**src/rtl/jx2_mem_port_arb_pkg.sv**
```systemverilog
// Shared definitions for the JX2 memory port arbiter: OK/status codes,
// FSM state encoding and requester IDs.
package jx2_mem_port_arb_pkg;

  localparam logic [1:0] UMEM_OK_READY = 2'h0;
  localparam logic [1:0] UMEM_OK_OK    = 2'h1;
  localparam logic [1:0] UMEM_OK_HOLD  = 2'h2;
  localparam logic [1:0] UMEM_OK_FAULT = 2'h3;

  typedef enum logic [1:0] {
    ST_IDLE    = 2'd0,
    ST_GNT_IC  = 2'd1,
    ST_GNT_DC  = 2'd2,
    ST_RELEASE = 2'd3
  } arb_state_e;

  typedef enum logic {
    REQ_IC = 1'b0,
    REQ_DC = 1'b1
  } req_id_e;

  // A requester that is not being serviced is told to wait only while it asks.
  function automatic logic [1:0] holdIfOe(input logic oe);
    return oe ? UMEM_OK_HOLD : UMEM_OK_READY;
  endfunction

endpackage

```
**src/rtl/jx2_rr_arb2.sv**
```systemverilog
// Combinational two-way pick between I$ and D$: round-robin on ties,
// with an optional override that always favours the D$.
module jx2_rr_arb2
  import jx2_mem_port_arb_pkg::*;
#(
  parameter int unsigned PRIO_DC = 0
) (
  input  logic    icReq_i,
  input  logic    dcReq_i,
  input  req_id_e lastGnt_i,
  output logic    gntValid_o,
  output req_id_e gntId_o
);

  always_comb begin
    gntValid_o = icReq_i | dcReq_i;
    gntId_o    = REQ_IC;
    if (icReq_i && dcReq_i) begin
      gntId_o = ((PRIO_DC != 0) || (lastGnt_i == REQ_IC)) ? REQ_DC : REQ_IC;
    end else if (dcReq_i) begin
      gntId_o = REQ_DC;
    end
  end

endmodule

```
**src/rtl/jx2_mem_port_arb.sv**
```systemverilog
// Shares the single external memory port between the I$ and D$ using the
// OE/OK handshake, one transaction in flight, with a per-grant watchdog.
module jx2_mem_port_arb
  import jx2_mem_port_arb_pkg::*;
#(
  parameter int unsigned ADDR_W  = 20,
  parameter int unsigned DATA_W  = 256,
  parameter int unsigned TIMEOUT = 255,
  parameter int unsigned PRIO_DC = 0
) (
  input  logic              clock,
  input  logic              reset,
  input  logic [ADDR_W-1:0] icAddr,
  input  logic              icOE,
  output logic [DATA_W-1:0] icData,
  output logic [1:0]        icOK,
  input  logic [ADDR_W-1:0] dcAddr,
  input  logic              dcOE,
  input  logic              dcWE,
  input  logic [DATA_W-1:0] dcDataIn,
  output logic [DATA_W-1:0] dcDataOut,
  output logic [1:0]        dcOK,
  output logic [ADDR_W-1:0] memAddr,
  output logic              memOE,
  output logic              memWE,
  output logic [DATA_W-1:0] memDataOut,
  input  logic [DATA_W-1:0] memDataIn,
  input  logic [1:0]        memOK
);

  localparam logic [7:0] TIMEOUT_CNT = 8'(TIMEOUT);

  arb_state_e        state_q;
  req_id_e           lastGnt_q;
  logic [7:0]        wdog_q;
  logic [7:0]        wdog_d;
  logic [ADDR_W-1:0] memAddr_q;
  logic              memOE_q;
  logic              memWE_q;
  logic [DATA_W-1:0] memDataOut_q;
  logic [DATA_W-1:0] icData_q;
  logic [DATA_W-1:0] dcData_q;
  logic [1:0]        icOK_q;
  logic [1:0]        dcOK_q;

  logic    gntValid;
  req_id_e gntId;
  logic    winIc;
  logic    winnerOe;

  jx2_rr_arb2 #(
    .PRIO_DC(PRIO_DC)
  ) u_rr (
    .icReq_i   (icOE),
    .dcReq_i   (dcOE),
    .lastGnt_i (lastGnt_q),
    .gntValid_o(gntValid),
    .gntId_o   (gntId)
  );

  // lastGnt always names the current owner once a grant has been made.
  assign winIc    = (lastGnt_q == REQ_IC);
  assign winnerOe = winIc ? icOE : dcOE;
  assign wdog_d   = wdog_q + 8'd1;

  always_ff @(posedge clock) begin
    if (!reset) begin
      state_q      <= ST_IDLE;
      lastGnt_q    <= REQ_DC;
      wdog_q       <= '0;
      memAddr_q    <= '0;
      memOE_q      <= 1'b0;
      memWE_q      <= 1'b0;
      memDataOut_q <= '0;
      icData_q     <= '0;
      dcData_q     <= '0;
      icOK_q       <= UMEM_OK_READY;
      dcOK_q       <= UMEM_OK_READY;
    end else begin
      case (state_q)
        ST_IDLE: begin
          // Memory status is ignored here so a stale response cannot leak through.
          icOK_q <= holdIfOe(icOE);
          dcOK_q <= holdIfOe(dcOE);
          wdog_q <= '0;
          if (gntValid) begin
            state_q      <= (gntId == REQ_IC) ? ST_GNT_IC : ST_GNT_DC;
            lastGnt_q    <= gntId;
            memOE_q      <= 1'b1;
            memAddr_q    <= (gntId == REQ_IC) ? icAddr : dcAddr;
            memWE_q      <= (gntId == REQ_DC) && dcWE;
            memDataOut_q <= (gntId == REQ_DC) ? dcDataIn : '0;
          end
        end

        ST_GNT_IC, ST_GNT_DC: begin
          wdog_q <= wdog_d;
          if (winIc) dcOK_q <= holdIfOe(dcOE);
          else       icOK_q <= holdIfOe(icOE);
          if (!winnerOe) begin
            memOE_q <= 1'b0;
            memWE_q <= 1'b0;
            state_q <= ST_RELEASE;
            if (winIc) icOK_q <= UMEM_OK_READY;
            else       dcOK_q <= UMEM_OK_READY;
          end else if (memOK == UMEM_OK_OK) begin
            memOE_q <= 1'b0;
            memWE_q <= 1'b0;
            state_q <= ST_RELEASE;
            if (winIc) begin
              icOK_q   <= UMEM_OK_OK;
              icData_q <= memDataIn;
            end else begin
              dcOK_q   <= UMEM_OK_OK;
              dcData_q <= memDataIn;
            end
          end else if (wdog_d == TIMEOUT_CNT) begin
            memOE_q <= 1'b0;
            memWE_q <= 1'b0;
            state_q <= ST_RELEASE;
            if (winIc) icOK_q <= UMEM_OK_FAULT;
            else       dcOK_q <= UMEM_OK_FAULT;
          end else begin
            if (winIc) icOK_q <= UMEM_OK_HOLD;
            else       dcOK_q <= UMEM_OK_HOLD;
          end
        end

        ST_RELEASE: begin
          // Wait for memory to finish its handshake before re-arbitrating.
          wdog_q <= '0;
          if (winIc) dcOK_q <= holdIfOe(dcOE);
          else       icOK_q <= holdIfOe(icOE);
          if (!winnerOe) begin
            if (winIc) icOK_q <= UMEM_OK_READY;
            else       dcOK_q <= UMEM_OK_READY;
            if (memOK == UMEM_OK_READY) state_q <= ST_IDLE;
          end
        end

        default: state_q <= ST_IDLE;
      endcase
    end
  end

  assign memAddr    = memAddr_q;
  assign memOE      = memOE_q;
  assign memWE      = memWE_q;
  assign memDataOut = memDataOut_q;
  assign icData     = icData_q;
  assign dcDataOut  = dcData_q;
  assign icOK       = icOK_q;
  assign dcOK       = dcOK_q;

endmodule
```
**config.mk**
```make
export PLATFORM = ihp-sg13g2
export DESIGN_NAME = jx2_mem_port_arb
export DESIGN_NICKNAME = d
export VERILOG_FILES = /design/src/rtl/jx2_mem_port_arb_pkg.sv /design/src/rtl/jx2_rr_arb2.sv /design/src/rtl/jx2_mem_port_arb.sv
export SDC_FILE = /design/constraint.sdc
export NUM_CORES = 2
export LEC_CHECK = 0
export ABC_AREA = 1
export BUFFER_PORTS_ARGS = -buffer_cell sg13g2_buf_2
export CORE_AREA = 25 25 441 444
export CTS_BUF_LIST = sg13g2_buf_16
export DETAILED_ROUTE_END_ITERATION = 16
export DIE_AREA = 0 0 466 469
export MAX_ROUTING_LAYER = Metal4
export PLACE_DENSITY = 0.67
export SLEW_MARGIN = 40
export SYNTH_ARGS = -nofsm -noshare
export SYNTH_HDL_FRONTEND = slang
export SYNTH_SLANG_ARGS = --single-unit
```
**constraint.sdc**
```tcl
create_clock -name clock -period 1.3 [get_ports clock]
set_input_delay 0.13 -clock clock [delete_from_list [all_inputs] [get_ports clock]]
set_output_delay 0.13 -clock clock [all_outputs]
set_load 0.01 [all_outputs]
```
# Yosys cells after proc, flatten, opt, wreduce, memory -nomap -nowiden
# Cells that the tools add are included.
[word_totals]
output_inout_bits = 794
word_cells = 81
reg_bits = 805
[classes]
eq_ne = 9
n_bitwise = 2
n_reduce_logical = 12
muxes = 46
addsub = 1
[ops]
columns = ["cell", "count"]
rows = [
  ["256-bit two-way mux", 1],
  ["2-bit two-way mux", 29],
  ["20-bit two-way mux", 1],
  ["2-bit case mux with 3 select lines", 3],
  ["8-bit case mux with 2 select lines", 1],
  ["4-bit AND reduction", 3],
  ["1-bit two-way mux", 9],
  ["8-bit by 1-bit adder with 8-bit output (second input constant)", 1],
  ["8-bit == test (second input constant)", 1],
  ["2-bit != test (second input constant)", 3],
  ["2-bit by 1-bit == test with 1-bit output (second input constant)", 2],
  ["2-bit == test (second input constant)", 2],
  ["2-bit logical NOT", 2],
  ["4-bit != test (second input constant)", 1],
  ["1-bit case mux with 2 select lines", 2],
  ["2-bit OR reduction", 2],
  ["3-bit AND reduction", 1],
  ["1-bit logical AND", 2],
  ["2-bit AND reduction", 1],
  ["2-bit nonzero test", 1],
  ["1-bit inverter", 1],
  ["1-bit OR", 1],
]

# Depth between registers and ports, before layout
[depth]
depth_word = 6
mapped_depth = 11
depth_no_buf = 11

# Modules after synthesis
# From an unflattened synthesis, not the netlist that was laid out.
[hier_totals]
cells_unflattened = 3304
area_unflattened_um2 = 60282.8
[by_module_without_submodules]
columns = ["mod", "seq_area_each_um2", "n_inst", "cells_per_inst", "area_per_inst_um2"]
rows = [
  ["jx2_mem_port_arb", 39436.0, 1, 3301, 60248.4],
  ["jx2_rr_arb2", 0.0, 1, 3, 34.5],
]

# Least setup slack after synthesis
# No wires, ideal clock.
[synth_path]
path_kind = "register to register"
startpoint = "reg wdog_q[0]"
endpoint = "reg state_q[1]"
setup_time_ns = 0.119
arrival_ns = 0.932
stages_incl_launch_ff = 12
setup_slack_ns = 0.249
path_cell_list = "dfrbpq_1 nand2_2 nor2_2 nand3_1 nand2_2 nand2_2 nand2_2 nand3_1 nand2_2 nand2_2 nand2_1 nor2b_2"
[synth_via]
elab_chain_cells = 4
[synth_rtl]
columns = ["element", "line_no", "rtl"]
rows = [
  ["from (decl)", "jx2_mem_port_arb.sv:35", "logic [7:0] wdog_q;"],
  ["from (signal assigned)", "jx2_mem_port_arb.sv:97", "wdog_q <= wdog_d;"],
  ["8-bit by 1-bit adder with 8-bit output", "jx2_mem_port_arb.sv:64", "assign wdog_d = wdog_q + 8'd1;"],
  ["8-bit == test", "jx2_mem_port_arb.sv:117", "end else if (wdog_d == TIMEOUT_CNT) begin"],
  ["4-bit != test (no source line)", "-", ""],
  ["4-bit AND reduction (no source line)", "-", ""],
  ["to (signal assigned)", "jx2_mem_port_arb.sv:87", "state_q <= (gntId == REQ_IC) ? ST_GNT_IC : ST_GNT_DC;"],
  ["to (decl)", "jx2_mem_port_arb.sv:33", "arb_state_e state_q;"],
]
# No other way between the ends.
# A chain may end at the register's enable or synchronous reset.

# Worst setup path after layout
[layout_path]
startpoint = "in dcOE"
endpoint = "reg dcData_q[163] (netlist: dcDataOut[163])"
[layout_via]
elab_chain_cells = 2
[layout_rtl]
columns = ["element", "line_no", "rtl"]
rows = [
  ["from (decl)", "jx2_mem_port_arb.sv:18", "input logic dcOE,"],
  ["1-bit two-way mux", "jx2_mem_port_arb.sv:63", "assign winnerOe = winIc ? icOE : dcOE;"],
  ["4-bit AND reduction (no source line)", "-", ""],
  ["to (signal assigned)", "jx2_mem_port_arb.sv:115", "dcData_q <= memDataIn;"],
  ["to (decl)", "jx2_mem_port_arb.sv:42", "logic [DATA_W-1:0] dcData_q;"],
]
# No other way between the ends.

==> flow_metrics.py <==
metrics = {
    "power_and_ir_drop": {
        "combPwrFrac_pct": 17.0,
        "ir_drop_mv": 22.4,
        "clockPowerShare_pct": 30.5,
        "cellLeakagePower_nw": 5550,
        "pwr_density_cell_nw_per_um2": 737,
        "p_seq_share_pct": 52.5,
        "switching_share_pct": 21.3,
        "p_switching_mw": 15.4,
        "p_total_mw": 72.3,
        "intPower_mw": 56.9,
    },
    "floorplanning": {
        "num_io_pins": 1353,
        "die_y_microns": 469,
        "coreArea_sq_um": 173000,
        "num_rows": 110,
        "initial_core_util_pct": 34.9,
        "n_tap_cell": 0,
        "die_w_microns": 466,
        "die-area_sq_um": 219000,
    },
    "global_routing": {
        "grt_max_degree": 17,
        "antenna_found_initial": 12,
        "grt_usage_pct": 18.7,
        "overflow": 0,
        "grt_pass1_wl_microns": 324000,
        "grt_pass1_vias": 35700,
    },
    "critical_path": {
        "crit_arrival_ns": 1.55,
        "cp_common_cell": "buf_8",
        "cp_max_fo": 7,
        "startpoint_type": "primary input",
        "max_stage_delay_ns": 0.39,
        "critPathKind": "in2reg",
        "cp_slowest_cell": "dlygate4sd3_1",
        "crit_chain": "dlygate4sd3_1 -> buf_2 -> nand2_1 -> inv_1 -> nand3_1 -> buf_4 -> buf_8 -> buf_8 -> buf_2 -> buf_8 -> o21ai_1 -> a21oi_1",
        "worstPathRequired_ns": 1.55,
        "endpoint_kind": "flop",
    },
    "placed_design": {
        "hpwl_microns": 188000,
        "place.gp.congestion": 0.893,
        "io_buffers": 1352,
    },
    "routing": {
        "num_vias": 36800,
        "routed_wl_microns": 242000,
        "first_pass_iters": 5,
        "drc": 0,
        "antenna_left": 0,
        "drt_iter0_drc": 3458,
        "routedWlPerCell_microns": 37.3,
        "routed_via_density": 5.69,
    },
    "clock_network": {
        "cts-root-buf": "buf_16",
        "cts_max_path_buffers": 3,
        "htreeDepth": 4,
        "cts.sinks": 805,
        "cts_buffers": 118,
        "path_clk_slew_ns": 0.03,
        "clk_latency_ns": 0.37,
        "cts_tree": "done",
    },
    "timing": {
        "finalWorstSetupSlack_ns": -0.00609,
        "holdWs_ns": 0.0767,
        "rsz0062_at_grt": "true",
        "slew_headroom_pct": 90.2,
        "worst_pin_slew_ns": 0.247,
        "post-route-period-util_pct": 100,
        "finClkSkew_ns": 0.0162,
        "hold_viol_final": 0,
        "clock.fmax_mhz": 766,
        "fin_tns_setup_ns": -0.00609,
        "layout_min_cycle_time_ns": 1.31,
        "drv_fanout": 1,
        "slew_violations": 0,
        "finalSetupViolCount": 1,
    },
    "synth": {
        "synth_comb_area_leader": "compound AO/OA/AOI/OAI gates",
        "synth_compound_area_share_pct": 21.0,
        "synth.avg_cell_area_sq_um": 18.2,
        "synth_cells": 3308,
        "ys_ff_latch": 805,
        "synth_top_area_share_pct": 65.5,
        "ys_seq_area_share_pct": 65.5,
        "ys_types": 25,
        "synthMuxAreaShare_pct": 0,
        "synth_xor_xnor_area_share_pct": 0.0241,
        "synth_area_leader_cell": "dfrbpq_1",
        "synthSimpleGateAreaFrac_pct": 4.36,
        "synth_warnings": 1,
        "syn-cell-area_sq_um": 60300,
        "synth.top_cells.by_area": "dfrbpq_1, a21oi_1, o21ai_1",
    },
    "layout": {
        "drive_gt1_share_pct": 27.6,
        "syn_to_final_growth_pct": 62.9,
        "layout.nets": 7012,
        "fillers": 8658,
    },
    "outcome": {
        "violations": "max-fanout violations, negative setup slack",
        "status": "finished with violations",
    },
    "run": {
        "cap_viol_max_count": 0,
    },
    "hold_path": {
        "holdCritPathClass": "in2reg",
    },
}
-- Yosys cell counts --
| library cell | n |
|---|---|
| dfrbpq_1 | 805 |
| inv_1 | 547 |
| a21oi_1 | 539 |
| o21ai_1 | 514 |
| nor2_1 | 272 |
| a22oi_1 | 257 |
| buf_1 | 120 |
| buf_2 | 113 |
| nand2_1 | 42 |
| buf_4 | 35 |
| a221oi_1 | 20 |
| nand2_2 | 8 |
| nand3_1 | 7 |
| nor3_1 | 7 |
| buf_8 | 6 |
| nand2b_1 | 3 |
| nor2b_1 | 3 |
| nor2_2 | 2 |
| nor2b_2 | 2 |
| and2_1 | 1 |
| inv_2 | 1 |
| nand4_1 | 1 |
| nor4_1 | 1 |
| tiehi | 1 |
| xnor2_1 | 1 |
-- area by class of cell --
cell class / count / area (sq um) / share of cell area [%]
diodes: 6 / 32.7 / 0.0333
clock buffers: 129 / 5850 / 5.96
clock inverters: 2 / 12.7 / 0.0129
inverters: 548 / 2990 / 3.04
multi-input cells: 1680 / 15400 / 15.6
flip-flops and latches: 805 / 39400 / 40.2
tie cells: 805 / 5840 / 5.95
repair buffers: 2495 / 28600 / 29.1
-- metal layers --
metal   wire [microns]  global-route usage, %  part of all wire (%)  vias up
Metal5               0                      -                     0        -
Metal4           20300                   2.06                   8.4        0
Metal3           99400                   20.0                    41     1938
Metal2          122000                   33.8                    50    17700
Metal1               -                      -                     -    17200
-- power groups by stage --
stage / clock [mW] / combinational [mW] / sequential, mW
final: 22.1 / 12.3 / 37.9
after global routing: 23.1 / 13.1 / 38.1
after CTS: 22.1 / 11.3 / 37.8
after detailed placement: 0 / 9.98 / 38.1
after global placement: 0 / 9.89 / 38.0
after floorplan: 0 / 3.82 / 38.3
-- state kept, by name, summed over array words and instances (netlist names) --
register / count
lastGnt_q: 1
icOK: 2
wdog_q: 8
state_q: 2
memDataOut: 256
memAddr: 20
dcOK: 2
dcDataOut: 256
icData: 256
memWE: 1
memOE: 1
-- cells by family (layout without fill, tap and decap cells) --
family | after synthesis | in the layout
AND/OR/NAND/NOR | 349 | 349
flip-flops | 805 | 805
buffers and inverters | 822 | 3174
AO/OA/AOI/OAI | 1330 | 1330
XOR/XNOR | 1 | 1
other | 1 | 811
-- layout by cell type (no fill, tap or decap) --
cell           count
xnor2_1            1
dlygate4sd3_1    554
buf_1            327
buf_16           156
a21oi_1          537
nand4_1            1
a22oi_1          257
tiehi            805
a221oi_1          20
nor2b_2            2
dfrbpq_2           7
nand2b_1           3
buf_2           1438
nor3_1             7
antennanp          6
nor2_2            17
a21oi_2            2
dfrbpq_1         798
nand2_1           39
nor2_1           257
nand2_2           11
buf_8             83
nand3_1            7
o21ai_1          514
and2_1             1
nor2b_1            3
nor4_1             1
buf_4             66
inv_1            547
inv_2              3
-- stage by stage --
stage | utilization (%) | setup slack [ns] | area (sq um) | cells
after floorplan | - | 0.249 | 66100 | 4112
after global placement | 47.3 | -0.150 | 81600 | 5739
after detailed placement | 47.3 | -0.360 | 81600 | 5747
after CTS | 56.1 | -0.0224 | 96900 | 6440
after global routing | 56.8 | -0.0677 | 98100 | 6469
final | 56.8 | -0.00609 | 98100 | 6470
-- repair_timing --
item                                    CTS  global route
setup buffers                             8            28
resized for setup                        54           128
hold endpoints to repair                787             0
endpoints found under the setup margin  314           601
hold buffers                            554             0
pin swaps                                10            48
-- critical path: cells and delay by family --
family          cells  cell delay (ns)
compound gates      2             0.22
buf+inv             8             1.02
simple gates        2             0.15
-- path summary, 6_finish.rpt --
kind                                             startpoint                      endpoint  slack (ns)  cells after the start
worst max-delay path                                   dcOE   dcDataOut[163]$_SDFFE_PN0P_      -0.006                     12
worst min-delay path                          memDataIn[56]       icData[56]$_SDFFE_PN0P_        0.08                      3
worst max register to register      state_q[0]$_SDFFE_PN0P_  memDataOut[152]$_SDFFE_PN0P_           0                      9
worst min register to register  dcDataOut[232]$_SDFFE_PN0P_   dcDataOut[232]$_SDFFE_PN0P_        0.28                      2
No activity file was read; power rests on OpenSTA's default activity.
